`config.mk`:
```
export PLATFORM = asap7
export DESIGN_NAME = jpeg_qf_ctrl
export DESIGN_NICKNAME = d
export VERILOG_FILES = /design/src/rtl/jpeg_qf_ctrl.sv
export SDC_FILE = /design/constraint.sdc
export NUM_CORES = 1
export LEC_CHECK = 0
export ABC_AREA = 0
export BUFFER_PORTS_ARGS = -buffer_cell BUFx3_ASAP7_75t_R
export CAP_MARGIN = 40
export CORE_UTILIZATION = 55
export CORNER = BC
export CTS_CLUSTER_DIAMETER = 8
export CTS_CLUSTER_SIZE = 30
export DETAILED_ROUTE_END_ITERATION = 12
export PLACE_DENSITY = 0.86
export SYNTH_ARGS = -nofsm -noshare
export SYNTH_HDL_FRONTEND = slang
export SYNTH_SLANG_ARGS = --single-unit
```
`constraint.sdc`:
```
# times in ps, capacitances in fF
create_clock -name clock_in -period 665 [get_ports clock_in]
set_clock_uncertainty 15 [all_clocks]
set_input_delay 133 -clock clock_in [delete_from_list [all_inputs] [get_ports clock_in]]
set_output_delay 133 -clock clock_in [all_outputs]
set_load 0.5 [all_outputs]
```
`src/rtl/jpeg_qf_ctrl.sv`:
```
// Capture sequencer for the JPEG encoder: issues capture pulses, walks the QF
// down when the compressed image exceeds the byte budget, and reports the result.
module jpeg_qf_ctrl #(
    parameter int TIMEOUT_CYCLES = 16777216,
    parameter int MAX_ATTEMPTS   = 4
) (
    input  logic        clock_in,
    input  logic        reset_in,
    input  logic        cmd_start_in,
    input  logic        cmd_abort_in,
    input  logic        auto_qf_en_in,
    input  logic [1:0]  qf_init_in,
    input  logic [15:0] size_budget_in,
    input  logic        image_valid_in,
    input  logic [15:0] address_in,
    output logic        start_capture_out,
    output logic [1:0]  qf_select_out,
    output logic        busy_out,
    output logic        done_out,
    output logic [1:0]  status_out,
    output logic [15:0] final_size_out,
    output logic [1:0]  final_qf_out,
    output logic [2:0]  attempts_out,
    output logic [2:0]  state_dbg_out
);

    // Handshake: cmd_start_in/cmd_abort_in are single-cycle pulses with no ready;
    // start is only accepted in IDLE, abort only outside IDLE. start_capture_out
    // and done_out are single-cycle pulses; image_valid_in is a level.
    localparam int TW = $clog2(TIMEOUT_CYCLES) + 1;
    localparam logic [TW-1:0] TMO_LAST = TW'(TIMEOUT_CYCLES - 1);
    localparam logic [2:0] ATT_MAX = 3'(MAX_ATTEMPTS);

    localparam logic [1:0] ST_OK       = 2'd0;
    localparam logic [1:0] ST_OVERSIZE = 2'd1;
    localparam logic [1:0] ST_TIMEOUT  = 2'd2;
    localparam logic [1:0] ST_ABORTED  = 2'd3;

    typedef enum logic [2:0] {
        S_IDLE,
        S_START,
        S_WAIT_CLEAR,
        S_WAIT_IMAGE,
        S_CHECK
    } state_t;

    state_t        state;
    logic [15:0]   budget_r;
    logic [15:0]   size_r;
    logic          auto_r;
    logic          abort_pend;
    logic [2:0]    attempts;
    logic [TW-1:0] tmo_cnt;

    assign state_dbg_out = state;

    always_ff @(posedge clock_in) begin
        if (reset_in) begin
            state             <= S_IDLE;
            start_capture_out <= 1'b0;
            qf_select_out     <= 2'd0;
            busy_out          <= 1'b0;
            done_out          <= 1'b0;
            status_out        <= 2'd0;
            final_size_out    <= 16'd0;
            final_qf_out      <= 2'd0;
            attempts_out      <= 3'd0;
            budget_r          <= 16'd0;
            size_r            <= 16'd0;
            auto_r            <= 1'b0;
            abort_pend        <= 1'b0;
            attempts          <= 3'd0;
            tmo_cnt           <= '0;
        end else begin
            start_capture_out <= 1'b0;
            done_out          <= 1'b0;
            if (state != S_IDLE && cmd_abort_in) begin
                abort_pend <= 1'b1;
            end
            unique case (state)
                S_IDLE: begin
                    if (cmd_start_in) begin
                        budget_r          <= size_budget_in;
                        auto_r            <= auto_qf_en_in;
                        qf_select_out     <= qf_init_in;
                        attempts          <= 3'd0;
                        abort_pend        <= 1'b0;
                        start_capture_out <= 1'b1;
                        busy_out          <= 1'b1;
                        state             <= S_START;
                    end
                end
                S_START: begin
                    attempts <= attempts + 3'd1;
                    tmo_cnt  <= '0;
                    state    <= S_WAIT_CLEAR;
                end
                S_WAIT_CLEAR: begin
                    if (tmo_cnt == TMO_LAST) begin
                        status_out     <= ST_TIMEOUT;
                        final_size_out <= 16'd0;
                        final_qf_out   <= qf_select_out;
                        attempts_out   <= attempts;
                        done_out       <= 1'b1;
                        busy_out       <= 1'b0;
                        state          <= S_IDLE;
                    end else begin
                        tmo_cnt <= tmo_cnt + 1'b1;
                        // The encoder holds image_valid from the previous frame until it restarts.
                        if (!image_valid_in) begin
                            state <= S_WAIT_IMAGE;
                        end
                    end
                end
                S_WAIT_IMAGE: begin
                    if (image_valid_in) begin
                        size_r <= address_in;
                        state  <= S_CHECK;
                    end else if (tmo_cnt == TMO_LAST) begin
                        status_out     <= ST_TIMEOUT;
                        final_size_out <= 16'd0;
                        final_qf_out   <= qf_select_out;
                        attempts_out   <= attempts;
                        done_out       <= 1'b1;
                        busy_out       <= 1'b0;
                        state          <= S_IDLE;
                    end else begin
                        tmo_cnt <= tmo_cnt + 1'b1;
                    end
                end
                S_CHECK: begin
                    if (abort_pend || cmd_abort_in || size_r <= budget_r ||
                        !auto_r || qf_select_out == 2'd3 || attempts == ATT_MAX) begin
                        if (abort_pend || cmd_abort_in) begin
                            status_out <= ST_ABORTED;
                        end else if (size_r <= budget_r) begin
                            status_out <= ST_OK;
                        end else begin
                            status_out <= ST_OVERSIZE;
                        end
                        final_size_out <= size_r;
                        final_qf_out   <= qf_select_out;
                        attempts_out   <= attempts;
                        done_out       <= 1'b1;
                        busy_out       <= 1'b0;
                        state          <= S_IDLE;
                    end else begin
                        // Retry one step lower in quality; QF settles with the start pulse.
                        qf_select_out     <= qf_select_out + 2'd1;
                        start_capture_out <= 1'b1;
                        state             <= S_START;
                    end
                end
                default: begin
                    busy_out <= 1'b0;
                    state    <= S_IDLE;
                end
            endcase
        end
    end

endmodule
```
# Yosys cells after proc, flatten, opt, wreduce, memory -nomap -nowiden
# Cells that the tools add are included.
op_classes:
  n_bitwise: 1
  shifts: 0
  mul: 0
  n_eq_ne: 13
  n_reduce_logical: 21
  n_lt_le_gt_ge: 1
  div_mod_pow: 0
  mux: 48
  n_addsub: 3
op_table:
  columns: ["cell", "n"]
  rows:
  - ["25-bit one-hot mux with 3 select lines", 1]
  - ["25-bit 2-to-1 mux", 2]
  - ["16-bit 2-to-1 mux", 3]
  - ["16-bit one-hot mux with 3 select lines", 1]
  - ["3-bit 2-to-1 mux", 9]
  - ["25-bit by 1-bit adder with 25-bit output (second input constant)", 1]
  - ["25-bit by 24-bit equality test with 1-bit output (second input constant)", 1]
  - ["2-bit 2-to-1 mux", 9]
  - ["16-bit <= comparator", 1]
  - ["3-bit one-hot mux with 5 select lines", 1]
  - ["1-bit 2-to-1 mux", 14]
  - ["2-bit one-hot mux with 3 select lines", 2]
  - ["3-bit one-hot mux with 3 select lines", 1]
  - ["3-bit AND reduction", 3]
  - ["3-bit nonzero test", 3]
  - ["2-bit inequality test (second input constant)", 4]
  - ["2-bit AND reduction", 4]
  - ["3-bit by 2-bit equality test with 1-bit output (second input constant)", 2]
  - ["3-bit equality test (second input constant)", 2]
  - ["3-bit inequality test (second input constant)", 2]
  - ["3-bit one-hot mux with 2 select lines", 1]
  - ["1-bit logical OR", 5]
  - ["1-bit one-hot mux with 5 select lines", 1]
  - ["2-bit one-hot mux with 2 select lines", 1]
  - ["other kinds (12)", 13]
totals:
  latchBits: 0
  ram_bits: 0
  reg_bits: 93
  wordCells: 102
  input_bits: 40
  mem_count: 0
  romBits: 0

# Longest topological paths before layout
# Gate-level depths: netlist (run 1).
logic_depth:
  depth_word: 7
  mapped_depth: 10
  depth_no_buf: 8

# Worst setup path before layout (run 1)
# OpenSTA, ideal clock, no wires.
synth_path:
  path_type: "input-to-reg"
  startpoint: "input cmd_abort_in"
  endpoint: "register start_capture_out"
  t_required_ps: 634.6
  arrival_time_ps: 292.7
  path_stages: 8
  setup_ps: 15.4
  path_buffers: 1
  setup_slack_ps: 341.9
  path_cell_list: "INVx1 > AND2x2 > AND4x1 > AND3x1 > AOI22x1 > BUFx2 > NAND2x1 > AND4x1"
synth_between:
  elab_chain_len: 7
synth_lines:
  columns: ["element", "line_no", "text"]
  rows:
  - ["start: declaration", "10", "input logic cmd_abort_in,"]
  - ["1-bit logical OR (3 in a row)", "132", "if (abort_pend || cmd_abort_in || size_r <= budget_r ||"]
  - ["1-bit logical OR (2 in a row)", "133", "!auto_r || qf_select_out == 2'd3 || attempts == ATT_MAX) begin"]
  - ["1-bit 2-to-1 mux", "132", null]
  - ["1-bit one-hot mux with 2 select lines", "80", "unique case (state)"]
  - ["end signal: assignment", "75", "start_capture_out <= 1'b0;"]
  - ["end signal: assignment", "88", "start_capture_out <= 1'b1;"]
  - ["end signal: assignment", "150", "start_capture_out <= 1'b1;"]
  - ["end: declaration", "16", "output logic start_capture_out,"]
# No other way between the ends.
# A chain may end at the register's enable or synchronous reset.

# Final worst setup path (run 1)
layout_path:
  startpoint: "input image_valid_in"
  endpoint: "register attempts_out[2]"
layout_between:
  elab_chain_len: 2
layout_lines:
  columns: ["element", "line_no", "text"]
  rows:
  - ["start: declaration", "14", "input logic image_valid_in,"]
  - ["2-bit inequality test (no line)", null, null]
  - ["3-bit AND reduction (no line)", null, null]
  - ["end signal: assignment", "103", "attempts_out <= attempts;"]
  - ["end signal: assignment", "123", "attempts_out <= attempts;"]
  - ["end signal: assignment", "143", "attempts_out <= attempts;"]
  - ["end: declaration", "23", "output logic [2:0] attempts_out,"]
# No other way between the ends.

==> results of run 1 <==
-- power breakdown --
| part | switching (mW) | internal [mW] | total, mW |
|---|---|---|---|
| Clock | 0.0747 | 0.0805 | 0.155 |
| Sequential | 0.00592 | 0.218 | 0.224 |
| Combinational | 0.0301 | 0.0333 | 0.0634 |
-- layer usage --
metal / track usage / wire length [um] / vias up
M1: - / - / 1985
M2: 0.213 / 508 / 2635
M3: 0.171 / 583 / 286
M4: 0.0199 / 105 / 51
M5: 0.0424 / 58 / 0
M6: 0 / 0 / 0
M7: 0 / 0 / -
-- path summary, 6_finish.rpt --
path	from	to
setup / recovery	image_valid_in	attempts_out[2]$_SDFFE_PP0P_
hold / removal	status_out[1]$_SDFFE_PP0P_	status_out[1]$_SDFFE_PP0P_
setup reg to reg	tmo_cnt[0]$_SDFFE_PP0P_	attempts_out[2]$_SDFFE_PP0P_
hold reg to reg	status_out[1]$_SDFFE_PP0P_	status_out[1]$_SDFFE_PP0P_
-- synthesized netlist by cell type, types with 2 or more instances --
cell	n	area, sq um
AND2x2_ASAP7_75t_R	13	1.14
AND3x1_ASAP7_75t_R	10	0.875
AND4x1_ASAP7_75t_R	3	0.306
AND5x1_ASAP7_75t_R	2	0.233
AO21x1_ASAP7_75t_R	49	4.29
AO21x2_ASAP7_75t_R	2	0.204
AO221x1_ASAP7_75t_R	4	0.583
AO32x1_ASAP7_75t_R	3	0.350
AOI211x1_ASAP7_75t_R	4	0.700
AOI21x1_ASAP7_75t_R	37	4.32
AOI221x1_ASAP7_75t_R	2	0.408
AOI22x1_ASAP7_75t_R	3	0.437
BUFx2_ASAP7_75t_R	26	1.90
BUFx3_ASAP7_75t_R	2	0.175
DFFHQNx1_ASAP7_75t_R	93	27.1
INVx1_ASAP7_75t_R	81	3.54
MAJx2_ASAP7_75t_R	2	0.262
NAND2x1_ASAP7_75t_R	30	2.62
NOR2x1_ASAP7_75t_R	5	0.437
OA211x2_ASAP7_75t_R	44	5.13
OA21x2_ASAP7_75t_R	9	0.919
OA22x2_ASAP7_75t_R	3	0.437
OAI21x1_ASAP7_75t_R	7	0.816
OAI22x1_ASAP7_75t_R	2	0.292
OR2x2_ASAP7_75t_R	24	2.10
OR3x1_ASAP7_75t_R	39	3.41
OR4x1_ASAP7_75t_R	14	1.43
OR5x1_ASAP7_75t_R	5	0.583
XNOR2x2_ASAP7_75t_R	8	1.28
XOR2x2_ASAP7_75t_R	8	1.28
-- logic make-up after synthesis --
family,count (synthesis),share of synthesized area
compound gates,170,0.277
simple gates,151,0.204
buf+inv,110,0.0838
flops,93,0.394
xor+xnor,16,0.0373
fa+ha+maj,2,0.00382
-- layout make-up --
type	instances	area share
sequential	93	0.348
inverter	81	0.0454
clock buffer	13	0.0254
multi-input combinational	339	0.460
clock inverter	3	0.00318
timing repair buffer	74	0.0882
tap	82	0.0306
-- registers in the layout, indices dropped and copies added (netlist names) --
signal / flops
tmo_cnt: 25
budget_r: 16
final_size_out: 16
size_r: 16
attempts: 3
attempts_out: 3
state_dbg_out: 3
final_qf_out: 2
qf_select_out: 2
status_out: 2
abort_pend: 1
auto_r: 1
busy_out: 1
done_out: 1
start_capture_out: 1
-- critical path, stage by stage --
cell	delay [ps]
BUFx3_ASAP7_75t_R	11
INVx1_ASAP7_75t_R	7
OR3x1_ASAP7_75t_R	21
BUFx3_ASAP7_75t_R	32
INVx1_ASAP7_75t_R	40
AOI21x1_ASAP7_75t_R	29
BUFx6f_ASAP7_75t_R	27
NAND2x1_ASAP7_75t_R	23
OA211x2_ASAP7_75t_R	28
-- cells in the final DEF (no fill, tap or decap), types with 10 or more instances in the layout --
cell / n
AND2x2_ASAP7_75t_R: 13
AND3x1_ASAP7_75t_R: 10
AO21x1_ASAP7_75t_R: 49
AOI21x1_ASAP7_75t_R: 37
BUFx3_ASAP7_75t_R: 71
DFFHQNx1_ASAP7_75t_R: 93
INVx1_ASAP7_75t_R: 81
NAND2x1_ASAP7_75t_R: 30
OA211x2_ASAP7_75t_R: 44
OR2x2_ASAP7_75t_R: 24
OR3x1_ASAP7_75t_R: 39
OR4x1_ASAP7_75t_R: 14
-- through the flow --
| stage | hold WS (ps) | utilization |
|---|---|---|
| after CTS | 26.6 | 0.634 |
| after global routing | 29.7 | 0.634 |
| after floorplan | 24.1 | - |
| after global placement | 25.8 | 0.610 |
| final | 26.7 | 0.634 |
| after detailed placement | 26.5 | 0.616 |
==> reports/metrics.cfg, run 1 <==
[finish]
antenna-diode-count = 0
fin_area_sq_um = 78.0
fillerInstances = 601
syn2layout_area_growth_pct = 13.5
multi_input_area_sq_um = 35.9
final_cells = 685
num-nets-final = 638
fraction_of_final_layout_cells_with_drive_strength_greater_than_1 = 0.343
seq_area_sq_um = 27.1

[route]
routed_wl_per_cell_um = 1.83
routed_wl_mm = 1.26
final_antenna_net_count = 0
viasPerCell = 7.24
post-route-drc-count = 0
detailed_route_iter0_violations = 183
detailroute.via_count = 4957
drt_pre_antenna_iters = 4

[synthesis]
synth.distinct_cells = 38
asyncSetResetFlopFracSynth = 0
yosys_register_bits = 93
synth-main-ff-cell = DFFHQNx1_ASAP7_75t_R
synthesis.yosys.warnings = 1
syn_avg_cell_area_sq_um = 0.127
syn_area_sq_um = 68.7
netlist_instances = 542
synth_sequential_area_ratio = 0.394
syn-num-nets = 582

[worst_hold_path]
hold_path_class = register to register
timing.hold.worst_path_depth = 1

[setup_path]
timing.critical_path.to_type = register
path_class = primary input to register
worst_ep_arrival_time_ps = 359
setup.reg_to_reg.worst_slack_ps = 333
critical_path.startpoint_type = primary input
worst-path-max-fanout = 30
timing.reg2reg.worst_path_depth = 8
cp.required_ps = 690

[clock_tree]
tritoncts_num_sinks = 93
cts_bufs_inserted = 9
buffers_from_clock_root_to_sink_at_most = 2
cts-hold-fix-buffers = 0
clk_latency_ps = 50
clock_input_transition_at_the_sequential_cells_of_the_worst_setup_and_hold_paths_ps = 21
count_of_buffers_added_by_post_cts_timing_repair_for_setup = 0
cts_tree = done
cts_repair_resized_insts = 0
cts-htree-levels = 3
ctsRootBufferMaster = BUFx4_ASAP7_75t_R

[timing]
actual_transition_at_the_worst_max_transition_pin_ps = 140
final_period_minus_worst_setup_slack_ps = 334
max_freq_mhz = 3000
fin_tns_setup_ps = 0
period_share = 0.502
finalHoldViolCount = 0
timing.final.ws_setup_ps = 331
timing.final.setup_violations = 0
unrepaired_setup_endpoints_after_global_routing = false
timing_max_transition_violations_final = 0
timing.slew.headroom = 0.562

[floorplanning]
chipHeight_um = 13.2
floorplan.initialDensity = 0.558
core_sq_um = 123
core.rowCount = 41
horizontal_extent_of_the_die_um = 13.2
die_area_sq_um = 174
ios = 71

[placed_design]
hpwl_um = 946
placement.setup.worst_slack_ps = 279
placement.io_buffers = 70
placed_cells = 669
placed_area_sq_um = 75.8
place.gp.congestion = 0.565

[pwr]
leakagePower_nw = 51.3
vdd_ir_drop_max_mv = 2.45
overall_power_consumption_mw = 0.442
power-per-cell-area_nw_per_um2 = 5670

[run_status]
outcome = finished clean

[global_routing]
grt_pass1_wl_mm = 2.11
first_global_vias = 4665
grt_max_degree = 31
track_usage = 0.0906
grt_overflow = 0

[run]
maxCapViolations = 0

(Power assumes the default switching activity.)
==> run 2: changes to the inputs <==
Clock period 665 ps to 310 ps, I/O delays scaled along.
==> run 2 against run 1 <==
Total power is 110% higher. Non-clock buffer count grew 9. Largest cell class unchanged. Highest routed layer unchanged. Sequential share of layout area decreased by 0.19 points. Critical endpoint is now tmo_cnt[15]$_SDFFE_PP0P_.
==> reports/metrics.cfg, run 2 (synthesized netlist as in run 1, its figures left out) <==
[setup_path]
timing.critical_path.to_type = register
setup.worst_path.start = tmo_cnt[1]$_SDFFE_PP0P_
worst-path-stages = 8
cp.required_ps = 331
crit-reg2reg-launch = tmo_cnt[1]$_SDFFE_PP0P_
worst_ep_arrival_time_ps = 311
critical_path.startpoint_type = register
path_class = register to register
delay_heaviest_family_cp = simple AND/OR/NAND/NOR gates
cp-endpoint = tmo_cnt[15]$_SDFFE_PP0P_
worst-path-max-fanout = 6
cp.buffers_inverters = 1
timing.reg2reg.worst_path_depth = 8
critical_path_cell_by_cell = OR3x2 -> OR4x1 -> BUFx3 -> OR3x1 -> OR4x1 -> OR3x1 -> OA21x2 -> NOR3x1
critical-path-max-stage-delay_ps = 48
setup.reg_to_reg.worst_slack_ps = 20
regToRegEndpoint = tmo_cnt[15]$_SDFFE_PP0P_
critPathSlowestCell = DFFHQNx1_ASAP7_75t_R

[run_status]
outcome = finished clean

[clock_tree]
count_of_buffers_added_by_post_cts_timing_repair_for_setup = 0
cts_repair_resized_insts = 0
clk_latency_ps = 50
ctsRootBufferMaster = BUFx4_ASAP7_75t_R
buffers_from_clock_root_to_sink_at_most = 2
clock_input_transition_at_the_sequential_cells_of_the_worst_setup_and_hold_paths_ps = 24
cts-hold-fix-buffers = 0
cts-htree-levels = 3
cts_tree = done
cts_bufs_inserted = 9
tritoncts_num_sinks = 93

[timing]
max_freq_mhz = 3450
timing_max_transition_violations_final = 0
hold_slack_ps = 14.2
timing.final.setup_violations = 0
fin_tns_setup_ps = 0
timing.slew.headroom = 0.535
final_period_minus_worst_setup_slack_ps = 290
period_share = 0.936
finalHoldViolCount = 0
actual_transition_at_the_worst_max_transition_pin_ps = 149
unrepaired_setup_endpoints_after_global_routing = false

[route]
viasPerCell = 7.32
drt_pre_antenna_iters = 4
highest_layer = M5
routed_wl_per_cell_um = 1.87
dr_wl_m4_um = 109
detailed_route_iter0_violations = 148
m3WireLength_um = 628
detailroute.via_count = 5080
drt-m2-wl_um = 513
routed_wl_mm = 1.30
post-route-drc-count = 0
final_antenna_net_count = 0

[finish]
fraction_of_final_layout_cells_with_drive_strength_greater_than_1 = 0.353
largest_reg_flops = 25
most_common_cell_after_layout_fill_and_taps_aside = DFFHQNx1_ASAP7_75t_R
most-common-layout-cells = DFFHQNx1_ASAP7_75t_R, INVx1_ASAP7_75t_R, BUFx3_ASAP7_75t_R, AO21x1_ASAP7_75t_R, OA211x2_ASAP7_75t_R
syn2layout_area_growth_pct = 14.1
largest_register = tmo_cnt
num-nets-final = 647
antenna-diode-count = 0
fin_area_sq_um = 78.5

[floorplanning]
horizontal_extent_of_the_die_um = 13.2
ios = 71
chipHeight_um = 13.2
die_area_sq_um = 174
core_sq_um = 123
core.rowCount = 41
floorplan.initialDensity = 0.558

[placed_design]
placement.io_buffers = 70
place.gp.congestion = 0.554
placed_area_sq_um = 76.3
hpwl_um = 984

[pwr]
leakagePower_nw = 52.1
power-per-cell-area_nw_per_um2 = 12000
vdd_ir_drop_max_mv = 6.25
overall_power_consumption_mw = 0.939

[global_routing]
grt_pass1_wl_mm = 2.15
grt_max_degree = 51
track_usage = 0.0916
first_global_vias = 4757
grt_overflow = 0

[worst_hold_path]
hold_path_class = primary input to register

[run]
maxCapViolations = 0

-- run 2: cell count changes in the layout (fill, tap and decap cells not counted) --
cell	before	now
BUFx3_ASAP7_75t_R	71	81
INVx3_ASAP7_75t_R	2	1
BUFx12_ASAP7_75t_R	0	2
BUFx10_ASAP7_75t_R	1	0
BUFx6f_ASAP7_75t_R	1	2
BUFx2_ASAP7_75t_R	1	2
BUFx24_ASAP7_75t_R	2	1
INVx5_ASAP7_75t_R	1	0
BUFx16f_ASAP7_75t_R	1	0
-- run 2: layout make-up --
| type | count | area (sq um) |
|---|---|---|
| Fill cell | 630 | 44.7 |
| Inverter | 81 | 3.54 |
| Multi-Input combinational cell | 339 | 35.9 |
| Tap cell | 82 | 2.39 |
| Clock inverter | 1 | 0.0729 |
| Timing Repair Buffer | 83 | 7.38 |
| Sequential cell | 93 | 27.1 |
| Clock buffer | 15 | 2.08 |
-- run 2: through the flow --
step | utilization | setup WS, ps | cells
final | 0.637 | 20.0 | 694
after global routing | 0.637 | 15.2 | 694
after floorplan | - | 20.1 | 542
after detailed placement | 0.620 | 24.8 | 678
after global placement | 0.620 | 28.8 | 678
after CTS | 0.637 | 24.4 | 694
-- run 2: worst register-to-register path, delay by kind of cell (launching register included) --
family / cells / stage delay, ps
compound gates: 1 / 19
flops: 1 / 48
buf+inv: 1 / 22
simple gates: 6 / 174
-- run 2: routing by layer --
metal  vias to the layer above  global-route usage
M5                           0              0.0333
M4                          54              0.0201
M6                           0                   0
M3                         325               0.180
M2                        2698               0.216
M7                           -                   0
M1                        2003                   -
-- run 2: report_power, final --
group | internal, mW | total, mW | switching [mW]
Combinational | 0.0702 | 0.135 | 0.0652
Sequential | 0.467 | 0.479 | 0.0122
Clock | 0.173 | 0.324 | 0.151
Total | 0.710 | 0.939 | 0.229
-- run 2: worst min-delay path by stage --
stage,from,to,slack [ps],depth (start not counted)
after floorplan,status_out[1]$_SDFFE_PP0P_,status_out[1]$_SDFFE_PP0P_,24,1
after global placement,status_out[1]$_SDFFE_PP0P_,status_out[1]$_SDFFE_PP0P_,26,1
after detailed placement,status_out[1]$_SDFFE_PP0P_,status_out[1]$_SDFFE_PP0P_,26,1
after CTS,address_in[0],size_r[0]$_SDFFE_PP0P_,15,2
after global routing,address_in[0],size_r[0]$_SDFFE_PP0P_,12,2
final,address_in[0],size_r[0]$_SDFFE_PP0P_,14,2
